==> src/rtl/drive_sink_pkg.sv <==
// Shared types and constants for the drive-sink consumer that sits downstream of the
// two-way wait-merge controller.
package drive_sink_pkg;

    typedef enum logic [1:0] {
        StIdle,
        StValid,
        StFree,
        StGap
    } sink_state_e;

    localparam int unsigned SyncStagesDef = 2;
    localparam int unsigned CntWDef       = 4;
    localparam int unsigned FreeWDef      = 2;
    localparam int unsigned GapWDef       = 2;
    localparam int unsigned EvtWDef       = 16;

    // Width of the shared free/gap cycle counter.
    function automatic int unsigned tmr_width(input int unsigned free_w,
                                              input int unsigned gap_w);
        int unsigned m;
        m = (free_w > gap_w) ? free_w : gap_w;
        return $clog2(m + 1);
    endfunction

endpackage

==> src/rtl/sync_edge_det.sv <==
// Multi-flop synchronizer for an asynchronous level, followed by a history flop that
// yields a single-cycle rising-edge strobe in the clk domain.
module sync_edge_det #(
    parameter int unsigned SYNC_STAGES = 2
) (
    input  logic clk_i,
    input  logic rst_i,
    input  logic d_i,
    output logic edge_o
);

    logic [SYNC_STAGES-1:0] sync_q;
    logic [SYNC_STAGES-1:0] fill_q;
    logic                   hist_q;
    logic                   hist_d;
    logic                   sync_out;

    assign sync_out = sync_q[SYNC_STAGES-1];

    // History is held high until the chain has refilled, so a level already high at
    // reset needs a low-then-high transition before it counts as an event.
    always_comb begin
        hist_d = 1'b1;
        if (fill_q[SYNC_STAGES-1]) begin
            hist_d = sync_out;
        end
    end

    always_ff @(posedge clk_i) begin
        if (rst_i) begin
            sync_q <= '0;
            fill_q <= '0;
            hist_q <= 1'b1;
        end else begin
            sync_q <= {sync_q[SYNC_STAGES-2:0], d_i};
            fill_q <= {fill_q[SYNC_STAGES-2:0], 1'b1};
            hist_q <= hist_d;
        end
    end

    assign edge_o = sync_out & ~hist_q;

endmodule

==> src/rtl/drive_sink_sync.sv <==
// Queues synchronized drive events as tokens, hands them out over valid/ready and
// answers each consumed token with a fixed-width free pulse back to the merge.
module drive_sink_sync
    import drive_sink_pkg::*;
#(
    parameter int unsigned SYNC_STAGES = SyncStagesDef,
    parameter int unsigned CNT_W       = CntWDef,
    parameter int unsigned FREE_W      = FreeWDef,
    parameter int unsigned GAP_W       = GapWDef,
    parameter int unsigned EVT_W       = EvtWDef
) (
    input  logic             clk,
    input  logic             rst,
    input  logic             i_drive,
    output logic             o_free,
    output logic             o_valid,
    input  logic             i_ready,
    output logic [CNT_W-1:0] o_pending,
    output logic             o_overflow,
    output logic [EVT_W-1:0] o_evt_cnt
);

    localparam int unsigned     TmrW   = tmr_width(FREE_W, GAP_W);
    localparam logic [CNT_W-1:0] CntMax = '1;

    sink_state_e      state_q, state_d;
    logic [TmrW-1:0]  tmr_q, tmr_d;
    logic [CNT_W-1:0] pending_q, pending_d;
    logic [EVT_W-1:0] evt_q, evt_d;
    logic             overflow_q, overflow_d;
    logic             valid_q, free_q;
    logic             drive_edge;
    logic             accept;

    sync_edge_det #(
        .SYNC_STAGES(SYNC_STAGES)
    ) u_sync_edge_det (
        .clk_i (clk),
        .rst_i (rst),
        .d_i   (i_drive),
        .edge_o(drive_edge)
    );

    assign accept = valid_q & i_ready;

    // A full counter drops only an unmatched edge; edge plus accept nets to zero.
    always_comb begin
        pending_d  = pending_q;
        overflow_d = overflow_q;
        if (drive_edge && !accept) begin
            if (pending_q == CntMax) begin
                overflow_d = 1'b1;
            end else begin
                pending_d = pending_q + 1'b1;
            end
        end else if (!drive_edge && accept) begin
            pending_d = pending_q - 1'b1;
        end
    end

    always_comb begin
        state_d = state_q;
        tmr_d   = tmr_q;
        evt_d   = evt_q;
        unique case (state_q)
            StIdle: begin
                if (pending_q != '0) begin
                    state_d = StValid;
                end
            end
            StValid: begin
                if (i_ready) begin
                    evt_d   = evt_q + 1'b1;
                    tmr_d   = '0;
                    state_d = StFree;
                end
            end
            StFree: begin
                if (tmr_q == TmrW'(FREE_W - 1)) begin
                    tmr_d   = '0;
                    state_d = StGap;
                end else begin
                    tmr_d = tmr_q + 1'b1;
                end
            end
            StGap: begin
                if (tmr_q == TmrW'(GAP_W - 1)) begin
                    tmr_d   = '0;
                    state_d = StIdle;
                end else begin
                    tmr_d = tmr_q + 1'b1;
                end
            end
            default: state_d = StIdle;
        endcase
    end

    always_ff @(posedge clk) begin
        if (rst) begin
            state_q    <= StIdle;
            tmr_q      <= '0;
            pending_q  <= '0;
            evt_q      <= '0;
            overflow_q <= 1'b0;
            valid_q    <= 1'b0;
            free_q     <= 1'b0;
        end else begin
            state_q    <= state_d;
            tmr_q      <= tmr_d;
            pending_q  <= pending_d;
            evt_q      <= evt_d;
            overflow_q <= overflow_d;
            valid_q    <= (state_d == StValid);
            free_q     <= (state_d == StFree);
        end
    end

    assign o_valid    = valid_q;
    assign o_free     = free_q;
    assign o_pending  = pending_q;
    assign o_overflow = overflow_q;
    assign o_evt_cnt  = evt_q;

endmodule
==> config.mk <==
export PLATFORM = ihp-sg13g2
export DESIGN_NAME = drive_sink_sync
export DESIGN_NICKNAME = d
export VERILOG_FILES = /design/src/rtl/drive_sink_pkg.sv /design/src/rtl/sync_edge_det.sv /design/src/rtl/drive_sink_sync.sv
export SDC_FILE = /design/constraint.sdc
export NUM_CORES = 1
export LEC_CHECK = 0
export ABC_AREA = 1
export BUFFER_PORTS_ARGS = -buffer_cell sg13g2_buf_2
export CORE_MARGIN = 18
export CORE_UTILIZATION = 50
export CTS_BUF_LIST = sg13g2_buf_2 sg13g2_buf_4 sg13g2_buf_8
export DETAILED_ROUTE_END_ITERATION = 8
export PLACE_DENSITY_LB_ADDON = 0.1
export RECOVER_POWER = 100
export SYNTH_ARGS = -nofsm -noshare
export SYNTH_HDL_FRONTEND = slang
export SYNTH_SLANG_ARGS = --single-unit
==> constraint.sdc <==
create_clock -name clk -period 1.9 [get_ports clk]
set_clock_uncertainty 0.2 [all_clocks]
set_input_delay 0.38 -clock clk [delete_from_list [all_inputs] [get_ports clk]]
set_output_delay 0.38 -clock clk [all_outputs]
set_load 0.05 [all_outputs]
==> results.cfg, run 1 <==
[global_route]
antenna_found_initial = 0
grt_pass1_wl_mm = 6.96
track_usage_pct = 5.32
grt_max_degree = 9
first_global_vias = 1193
grt.overflow.total = 0

[die]
dieArea_mm2 = 0.0120
taps = 0
start_util_pct = 51.7
die_w_um = 110
chipHeight_um = 110
ios = 27
core_area_mm2 = 0.00524
fp-row-count = 19

[sta]
drv_fanout = 0
finalCriticalPeriod_ps = 1560
slew_violations = 0
slew_headroom_pct = 90.3
period_share_pct = 81.9
tns_ps = 0
max_freq_mhz = 642
timing.final.hold_violations = 0
setup_viol = 0
rsz0062_at_grt = false
worst_pin_slew_ps = 244
hold_ws_ps = 58.1

[synth]
synth_area_leader_cell = dfrbpq_1
synth_seq_cells = 32
yosysSeqAreaShare_pct = 57.9
synth_flop_cell = dfrbpq_1
synthCells = 172
yosysMostFrequentCell = dfrbpq_1
synth_top_area_share_pct = 57.9
ys_types = 22
syn_avg_cell_area_um2 = 15.7
netlist_area_mm2 = 0.00271
synth_area_leaders = dfrbpq_1 58%, a21oi_1 6.4%, nand2_1 5.6%
yosys_warnings = 1
netlist_top_cells_count = 32 x dfrbpq_1, 27 x inv_1, 21 x nand2_1, 19 x a21oi_1, 17 x nor2_1

[worst_setup_path]
worstPathMaxFanout = 5
cp-start-kind = flip-flop
cp.required_ps = 1790
crit_type = reg2reg
worst_setup_path_end_kind = flip-flop
critPathArrivalTime_ps = 1450

[clock_tree]
cts-root-buf = buf_4
cts_sinks = 32
htreeDepth = 3
cts_buffer_depth = 2
numCtsBuffers = 9
clock_latency_ps = 210
clk_pin_slew_worst_paths_ps = 40
holdBufCountCts = 0
ctsResizeCount = 0
cts_setup_buffers = 0
cts_tree = done

[power_and_ir_drop]
intPower_mw = 1.24
power.leakage_nw = 133
powerDensity_mw_per_mm2 = 487
p_sw_share_pct = 21.8
combPwrFrac_pct = 15.1
p_seq_share_pct = 64.6
total_power_mw = 1.58
ir_drop_mv = 4.30
clockPowerShare_pct = 20.2
total_switching_power_uw = 346

[final_layout]
drive_gt1_share_pct = 5.86
postLayoutCellArea_mm2 = 0.00325
layout.nets = 245
syn2layout_area_growth_pct = 20.1
num_antenna_cells = 0
finalNonFillerCells = 239

[placed_design]
dp.cells = 230
dpl-instance-area_mm2 = 0.00318
io_buffers = 26
post-dp-hpwl_mm = 3.32
gp_congestion = 0.471

[detailed_routing]
wire_per_inst_um = 17.6
drtIter0Drc = 49
antenna_left = 0
vias = 1231
routedLengthmetal2_mm = 2.48
wl_mm = 4.21
drc = 0
first_pass_iters = 4
wl_metal3_mm = 1.61
via_per_inst = 5.15
wl_metal4_um = 113

[hold_path]
hold_class = reg2reg

[run]
drv_cap = 0

[run_status]
status = finished clean
power by group through the flow:
stage | Combinational [mW] | Clock [mW] | Sequential [mW]
5_1_grt | 0.262 | 0.364 | 1.03
3_5_place_dp | 0.248 | 0 | 1.04
6_report | 0.239 | 0.321 | 1.02
3_3_place_gp | 0.244 | 0 | 1.03
4_1_cts | 0.249 | 0.334 | 1.03
2_1_floorplan | 0.122 | 0 | 1.10
logic make-up after synthesis:
logic type	share of synthesized area (%)
xor+xnor	1.61
compound gates	9.38
buf+inv	6.90
other cells	0.268
flops	57.9
simple gates	23.9
layer usage:
metal / global-route usage, % / share of wire [%] / vias up
Metal4: 0 / 2.7 / 0
Metal2: 15.6 / 59 / 529
Metal5: 0 / 0 / -
Metal1: - / - / 678
Metal3: 6.89 / 38 / 24
worst max-delay path, stage by stage, from the launching register on:
cell and delay [ps]:
dfrbpq_1 220, nand3_1 190, nor2_1 200, nand2_1 150, nor3_1 230, nand3_1 150, nand2_1 60, a21oi_1 40
stage by stage:
step                      util [%]  setup WS, ps
after global routing          62.0           175
after detailed placement      60.6           255
after floorplan                  -           507
after CTS                     63.1           460
after global placement        60.6           336
final                         62.0           343
final cells by class:
type                       instances  area, um^2
fill                             297        1990
sequential                        32        1570
multi-input combinational        107         934
tie                               32         232
timing repair buffer              30         221
inverter                          29         165
clock buffer                       9         131
placed cells by master, fill, tap and decap left out, types with 2 or more instances in the layout:
cell,count
nand2b_1,3
dfrbpq_1,32
xnor2_1,3
buf_4,9
a21oi_1,19
nand2_1,21
o21ai_1,9
buf_1,28
nor2_1,18
inv_1,27
buf_2,2
nor2b_1,6
nand3_1,12
nor3_1,10
tiehi,32
registers in the layout, summed over array words and instances (netlist names):
| signal | count |
|---|---|
| state_q | 2 |
| o_valid | 1 |
| o_evt_cnt | 16 |
| o_overflow | 1 |
| u_sync_edge_det.hist_q | 1 |
| tmr_q | 2 |
| u_sync_edge_det.fill_q | 2 |
| o_pending | 4 |
| u_sync_edge_det.sync_q | 2 |
| o_free | 1 |
path summary, 6_finish.rpt:
check | slack, ps | endpoint | cells past startpoint | startpoint
min | 60 | u_sync_edge_det.sync_q[1] | 1 | u_sync_edge_det.sync_q[0]
max reg2reg | 340 | o_evt_cnt[8] | 7 | state_q[0]
max | 340 | o_evt_cnt[8] | 7 | state_q[0]
min reg2reg | 60 | u_sync_edge_det.sync_q[1] | 1 | u_sync_edge_det.sync_q[0]
(Power assumes the default switching activity.)
==> run 2, diff against run 1 <==
Clock period 1.9 ns to 1.6 ns, I/O delays scaled along.
==> results.cfg, run 2 (synthesized netlist as in run 1, its figures left out) <==
[detailed_routing]
via_per_inst = 5.05
wl_metal4_um = 135
first_pass_iters = 4
wl_mm = 4.23
drtIter0Drc = 35
wl_metal3_mm = 1.62
routedLengthmetal2_mm = 2.47
drc = 0
wire_per_inst_um = 17.6
vias = 1211
antenna_left = 0

[clock_tree]
cts_tree = done
cts_buffer_depth = 2
numCtsBuffers = 9
ctsResizeCount = 0
cts_sinks = 32
clock_latency_ps = 210
htreeDepth = 3
cts-root-buf = buf_4
clk_pin_slew_worst_paths_ps = 40
cts_setup_buffers = 0
holdBufCountCts = 0

[final_layout]
largest_register_ffs = 16
drive_gt1_share_pct = 6.25
finalNonFillerCells = 240
syn2layout_area_growth_pct = 20.7
num_antenna_cells = 0
postLayoutCellArea_mm2 = 0.00327
layout_common_cells = 32 x dfrbpq_1, 32 x tiehi, 29 x buf_1
layout.nets = 246

[worst_setup_path]
critPathArrivalTime_ps = 1240
cp-start-kind = flip-flop
startpoint = state_q[0]
crit_type = reg2reg
cp.required_ps = 1500
worst_setup_path_end_kind = flip-flop
r2r_slack_ps = 260
crit-reg2reg-launch = state_q[0]
worstPathMaxFanout = 6

[die]
chipHeight_um = 110
core_area_mm2 = 0.00524
ios = 27
start_util_pct = 51.7
taps = 0
dieArea_mm2 = 0.0120
fp-row-count = 19
die_w_um = 110

[power_and_ir_drop]
ir_drop_mv = 2.65
p_sw_share_pct = 22.0
clockPowerShare_pct = 20.3
powerDensity_mw_per_mm2 = 577
combPwrFrac_pct = 15.1
power.leakage_nw = 130
p_seq_share_pct = 64.6
total_switching_power_uw = 414
intPower_mw = 1.47

[sta]
period_share_pct = 83.7
rsz0062_at_grt = false
setup_viol = 0
slew_violations = 0
timing.final.hold_violations = 0
max_freq_mhz = 746
drv_fanout = 0
slew_headroom_pct = 90.3
tns_ps = 0
finalCriticalPeriod_ps = 1340
hold_ws_ps = 59.3
worst_pin_slew_ps = 242

[placed_design]
io_buffers = 26
dpl-instance-area_mm2 = 0.00318
dp.cells = 231
post-dp-hpwl_mm = 3.38
gp_congestion = 0.479

[hold_path]
holdCritStartpoint = i_drive
hold_class = in2reg

[global_route]
antenna_found_initial = 0
grt_pass1_wl_mm = 6.90
grt.overflow.total = 0
grt_max_degree = 9
first_global_vias = 1200
track_usage_pct = 5.34

[run]
drv_cap = 0

[run_status]
status = finished clean
-- run 2: changes by cell type in the layout (fill, tap and decap cells not counted) --
cell,previous run,this run
buf_1,28,29
nor2_1,18,17
nor3_2,1,2
inv_1,27,28
inv_2,1,0
nor3_1,10,9
nor2_2,0,1
-- run 2: power groups by stage --
stage	combinational, mW	clock [mW]	sequential (mW)
after floorplan	0.144	0	1.30
after global placement	0.288	0	1.23
after detailed placement	0.292	0	1.23
after CTS	0.295	0.398	1.22
after global routing	0.314	0.430	1.23
final	0.285	0.383	1.22
-- run 2: worst max-delay path, stage by stage (launching register included) --
cell	delay [ps]
dfrbpq_1	220
nand3_1	130
nor2_2	110
inv_1	60
nor3_2	170
nand3_1	180
o21ai_1	120
nor2b_1	40
-- run 2: final cells by class --
cell class / instances / area (um^2)
clock buffers: 9 / 131
fillers: 300 / 1970
inverters: 29 / 163
multi-input cells: 107 / 945
flip-flops and latches: 32 / 1570
tie cells: 32 / 232
repair buffers: 31 / 229
-- run 2: worst paths after layout --
| check | endpoint | depth (start not counted) |
|---|---|---|
| setup reg to reg | o_evt_cnt[14] | 7 |
| hold / removal | u_sync_edge_det.sync_q[0] | 2 |
| hold reg to reg | u_sync_edge_det.fill_q[1] | 1 |
| setup / recovery | o_evt_cnt[14] | 7 |
-- run 2: per-stage QoR --
step / setup slack, ps / utilization, % / total power [mW]
finish: 260 / 62.4 / 1.89
global route: 92.1 / 62.4 / 1.97
CTS: 248 / 63.2 / 1.91
detailed placement: 108 / 60.7 / 1.52
global placement: 164 / 60.7 / 1.52
floorplan: 258 / - / 1.45
-- run 2: metal layers --
layer   GRT usage, %  vias up  share of wire, %
Metal1             -      681                 -
Metal2          15.2      509                59
Metal3          7.25       21                38
Metal4             0        0               3.2
Metal5             0        -                 0
==> run 3, diff against run 2 <==
Settings changed: ABC_AREA 1 to 0.
Clock period 1.6 ns to 1.18 ns, I/O delays scaled along.
==> results.cfg, run 3 <==
[run_status]
status = finished with violations
violations = setup timing

[placed_design]
dpl-instance-area_mm2 = 0.00364
gp_congestion = 0.473
io_buffers = 26
dp.cells = 259
post-dp-hpwl_mm = 3.96

[die]
die_w_um = 113
chipHeight_um = 113
fp-row-count = 20
dieArea_mm2 = 0.0127
ios = 27
taps = 0
start_util_pct = 51.1
core_area_mm2 = 0.00577

[worst_setup_path]
crit_type = reg2reg
cp_slowest_cell = or3_2
worst_setup_path_end_kind = flip-flop
crit_path_max_incr_delay_ps = 250
cp-start-kind = flip-flop
r2r_slack_ps = -30
cp_top_family = simple AND/OR/NAND/NOR gates
worst-path-buf-inv = 1
reg2regPathDepth = 5
crit_chain = nand3b_1 -> or3_2 -> buf_1 -> nor3_2 -> mux2_1
critPathArrivalTime_ps = 1100
worstPathMaxFanout = 8
cp.required_ps = 1080
cp_num_cells = 5

[detailed_routing]
first_pass_iters = 4
via_per_inst = 5.10
wl_mm = 5.24
antenna_left = 0
drc = 0
wire_per_inst_um = 18.8
vias = 1423
drtIter0Drc = 55

[synth]
synth_area_leader_cell = dfrbpq_1
netlist_area_mm2 = 0.00295
yosysMostFrequentCell = dfrbpq_1
yosysSeqAreaShare_pct = 53.2
synth_flop_cell = dfrbpq_1
yosys_warnings = 1
synth_top_area_share_pct = 53.2
synthCells = 172
ys_types = 28
synth_seq_cells = 32
syn_avg_cell_area_um2 = 17.1
synth_area_leaders = dfrbpq_1 53%, nor2_1 4.9%, mux2_1 4.3%
netlist_top_cells_count = 32 x dfrbpq_1, 20 x nor2_1, 12 x inv_1, 12 x nor2b_1

[final_layout]
finalNonFillerCells = 279
multi_input_area_mm2 = 0.00126
ff_latch_area_mm2 = 0.00159
drive_gt1_share_pct = 22.6
largest_register_ffs = 16
nFillCells = 284
layout_common_cells = 41 x buf_1, 32 x tiehi, 30 x buf_2
num_antenna_cells = 0
layout_commonest_cell = buf_1
syn2layout_area_growth_pct = 33.1
fin_util_pct = 68.0
layout.nets = 278
postLayoutCellArea_mm2 = 0.00392

[clock_tree]
htreeDepth = 3
numCtsBuffers = 9
cts_buffer_depth = 2
clock_latency_ps = 210
clk_pin_slew_worst_paths_ps = 40
cts_tree = done
cts-root-buf = buf_4
cts_sinks = 32

[sta]
period_share_pct = 102
drv_fanout = 0
slew_violations = 0
rsz0062_at_grt = true
finalCriticalPeriod_ps = 1210
finalWorstSetupSlack_ps = -27.6
setup_viol = 6
worst_pin_slew_ps = 293
max_freq_mhz = 828
timing.final.hold_violations = 0
slew_headroom_pct = 88.3

[power_and_ir_drop]
combPwrFrac_pct = 16.1
powerDensity_mw_per_mm2 = 697
total_power_mw = 2.73
ir_drop_mv = 6.86
clockPowerShare_pct = 24.4
power.leakage_nw = 135
p_sw_share_pct = 21.8
total_switching_power_uw = 596
p_seq_share_pct = 59.5
intPower_mw = 2.14

[hold_path]
hold_class = reg2reg
min_path_cells = 1

[global_route]
track_usage_pct = 6.04
antenna_found_initial = 0
grt_max_degree = 9
grt.overflow.total = 0
first_global_vias = 1444
grt_pass1_wl_mm = 8.56

[run]
drv_cap = 0
run 3: cell types whose count changed after synthesis, sizes merged, moves of 4 or more:
cell	delta
nand2	-10
nand3b	+4
nor4	+5
mux2	+7
inv	-17
o21ai	-4
a21oi	-8
nor2b	+6
buf	+6
run 3: timing repair:
item | CTS | global route
endpoints found under the hold margin | 2 | 0
pin swaps | 2 | 1
setup buffers | 0 | 2
hold buffers | 2 | 0
resized for setup | 6 | 10
endpoints found under the setup margin | 12 | 20
gates cloned | 0 | 0
run 3: final timing paths:
check / endpoint / start
hold / removal: u_sync_edge_det.sync_q[1] / u_sync_edge_det.sync_q[0]
setup reg to reg: o_evt_cnt[11] / state_q[1]
setup / recovery: o_evt_cnt[11] / state_q[1]
hold reg to reg: u_sync_edge_det.sync_q[1] / u_sync_edge_det.sync_q[0]
run 3: per-stage QoR:
step           TNS [ps]  setup WS [ps]  hold slack [ps]
3_3_place_gp       -913           -109             50.1
2_1_floorplan      -833           -144             44.6
4_1_cts            -120          -30.2             71.8
5_1_grt            -664          -93.1             85.1
3_5_place_dp      -1250           -139             59.8
6_report          -77.8          -27.6             68.3
run 3: cell families (layout without fill, tap and decap cells):
family / Yosys count / count (layout) / synth area share, %
other cells: 1 / 32 / 0.246
buf+inv: 21 / 97 / 5.23
xor+xnor: 6 / 6 / 2.96
compound gates: 23 / 23 / 8.07
mux: 7 / 7 / 4.31
simple gates: 82 / 82 / 26.0
flops: 32 / 32 / 53.2
run 3: power by group through the flow:
stage | Combinational (mW) | Sequential (mW) | Clock, mW
finish | 0.440 | 1.63 | 0.667
global route | 0.482 | 1.63 | 0.741
CTS | 0.435 | 1.63 | 0.688
detailed placement | 0.422 | 1.64 | 0
global placement | 0.411 | 1.64 | 0
floorplan | 0.215 | 1.73 | 0
run 3: layout make-up:
type                    instances  share of cell area (%)
flip-flops and latches         32                    40.4
multi-input cells             118                    32.2
repair buffers                 69                    14.8
tie cells                      32                    5.92
clock buffers                  16                    4.95
inverters                      12                    1.67
run 3: worst reg2reg max path: stages (launching register included):
cell and delay, ps:
dfrbpq_1 180, nand3b_1 120, or3_2 250, buf_1 110
nor3_2 70, mux2_1 160
run 3: layer usage:
| layer | vias up | wire (um) | track usage [%] |
|---|---|---|---|
| Metal3 | 29 | 2080 | 8.69 |
| Metal2 | 606 | 3020 | 16.4 |
| Metal5 | - | 0 | 0 |
| Metal4 | 0 | 141 | 0 |
| Metal1 | 788 | - | - |
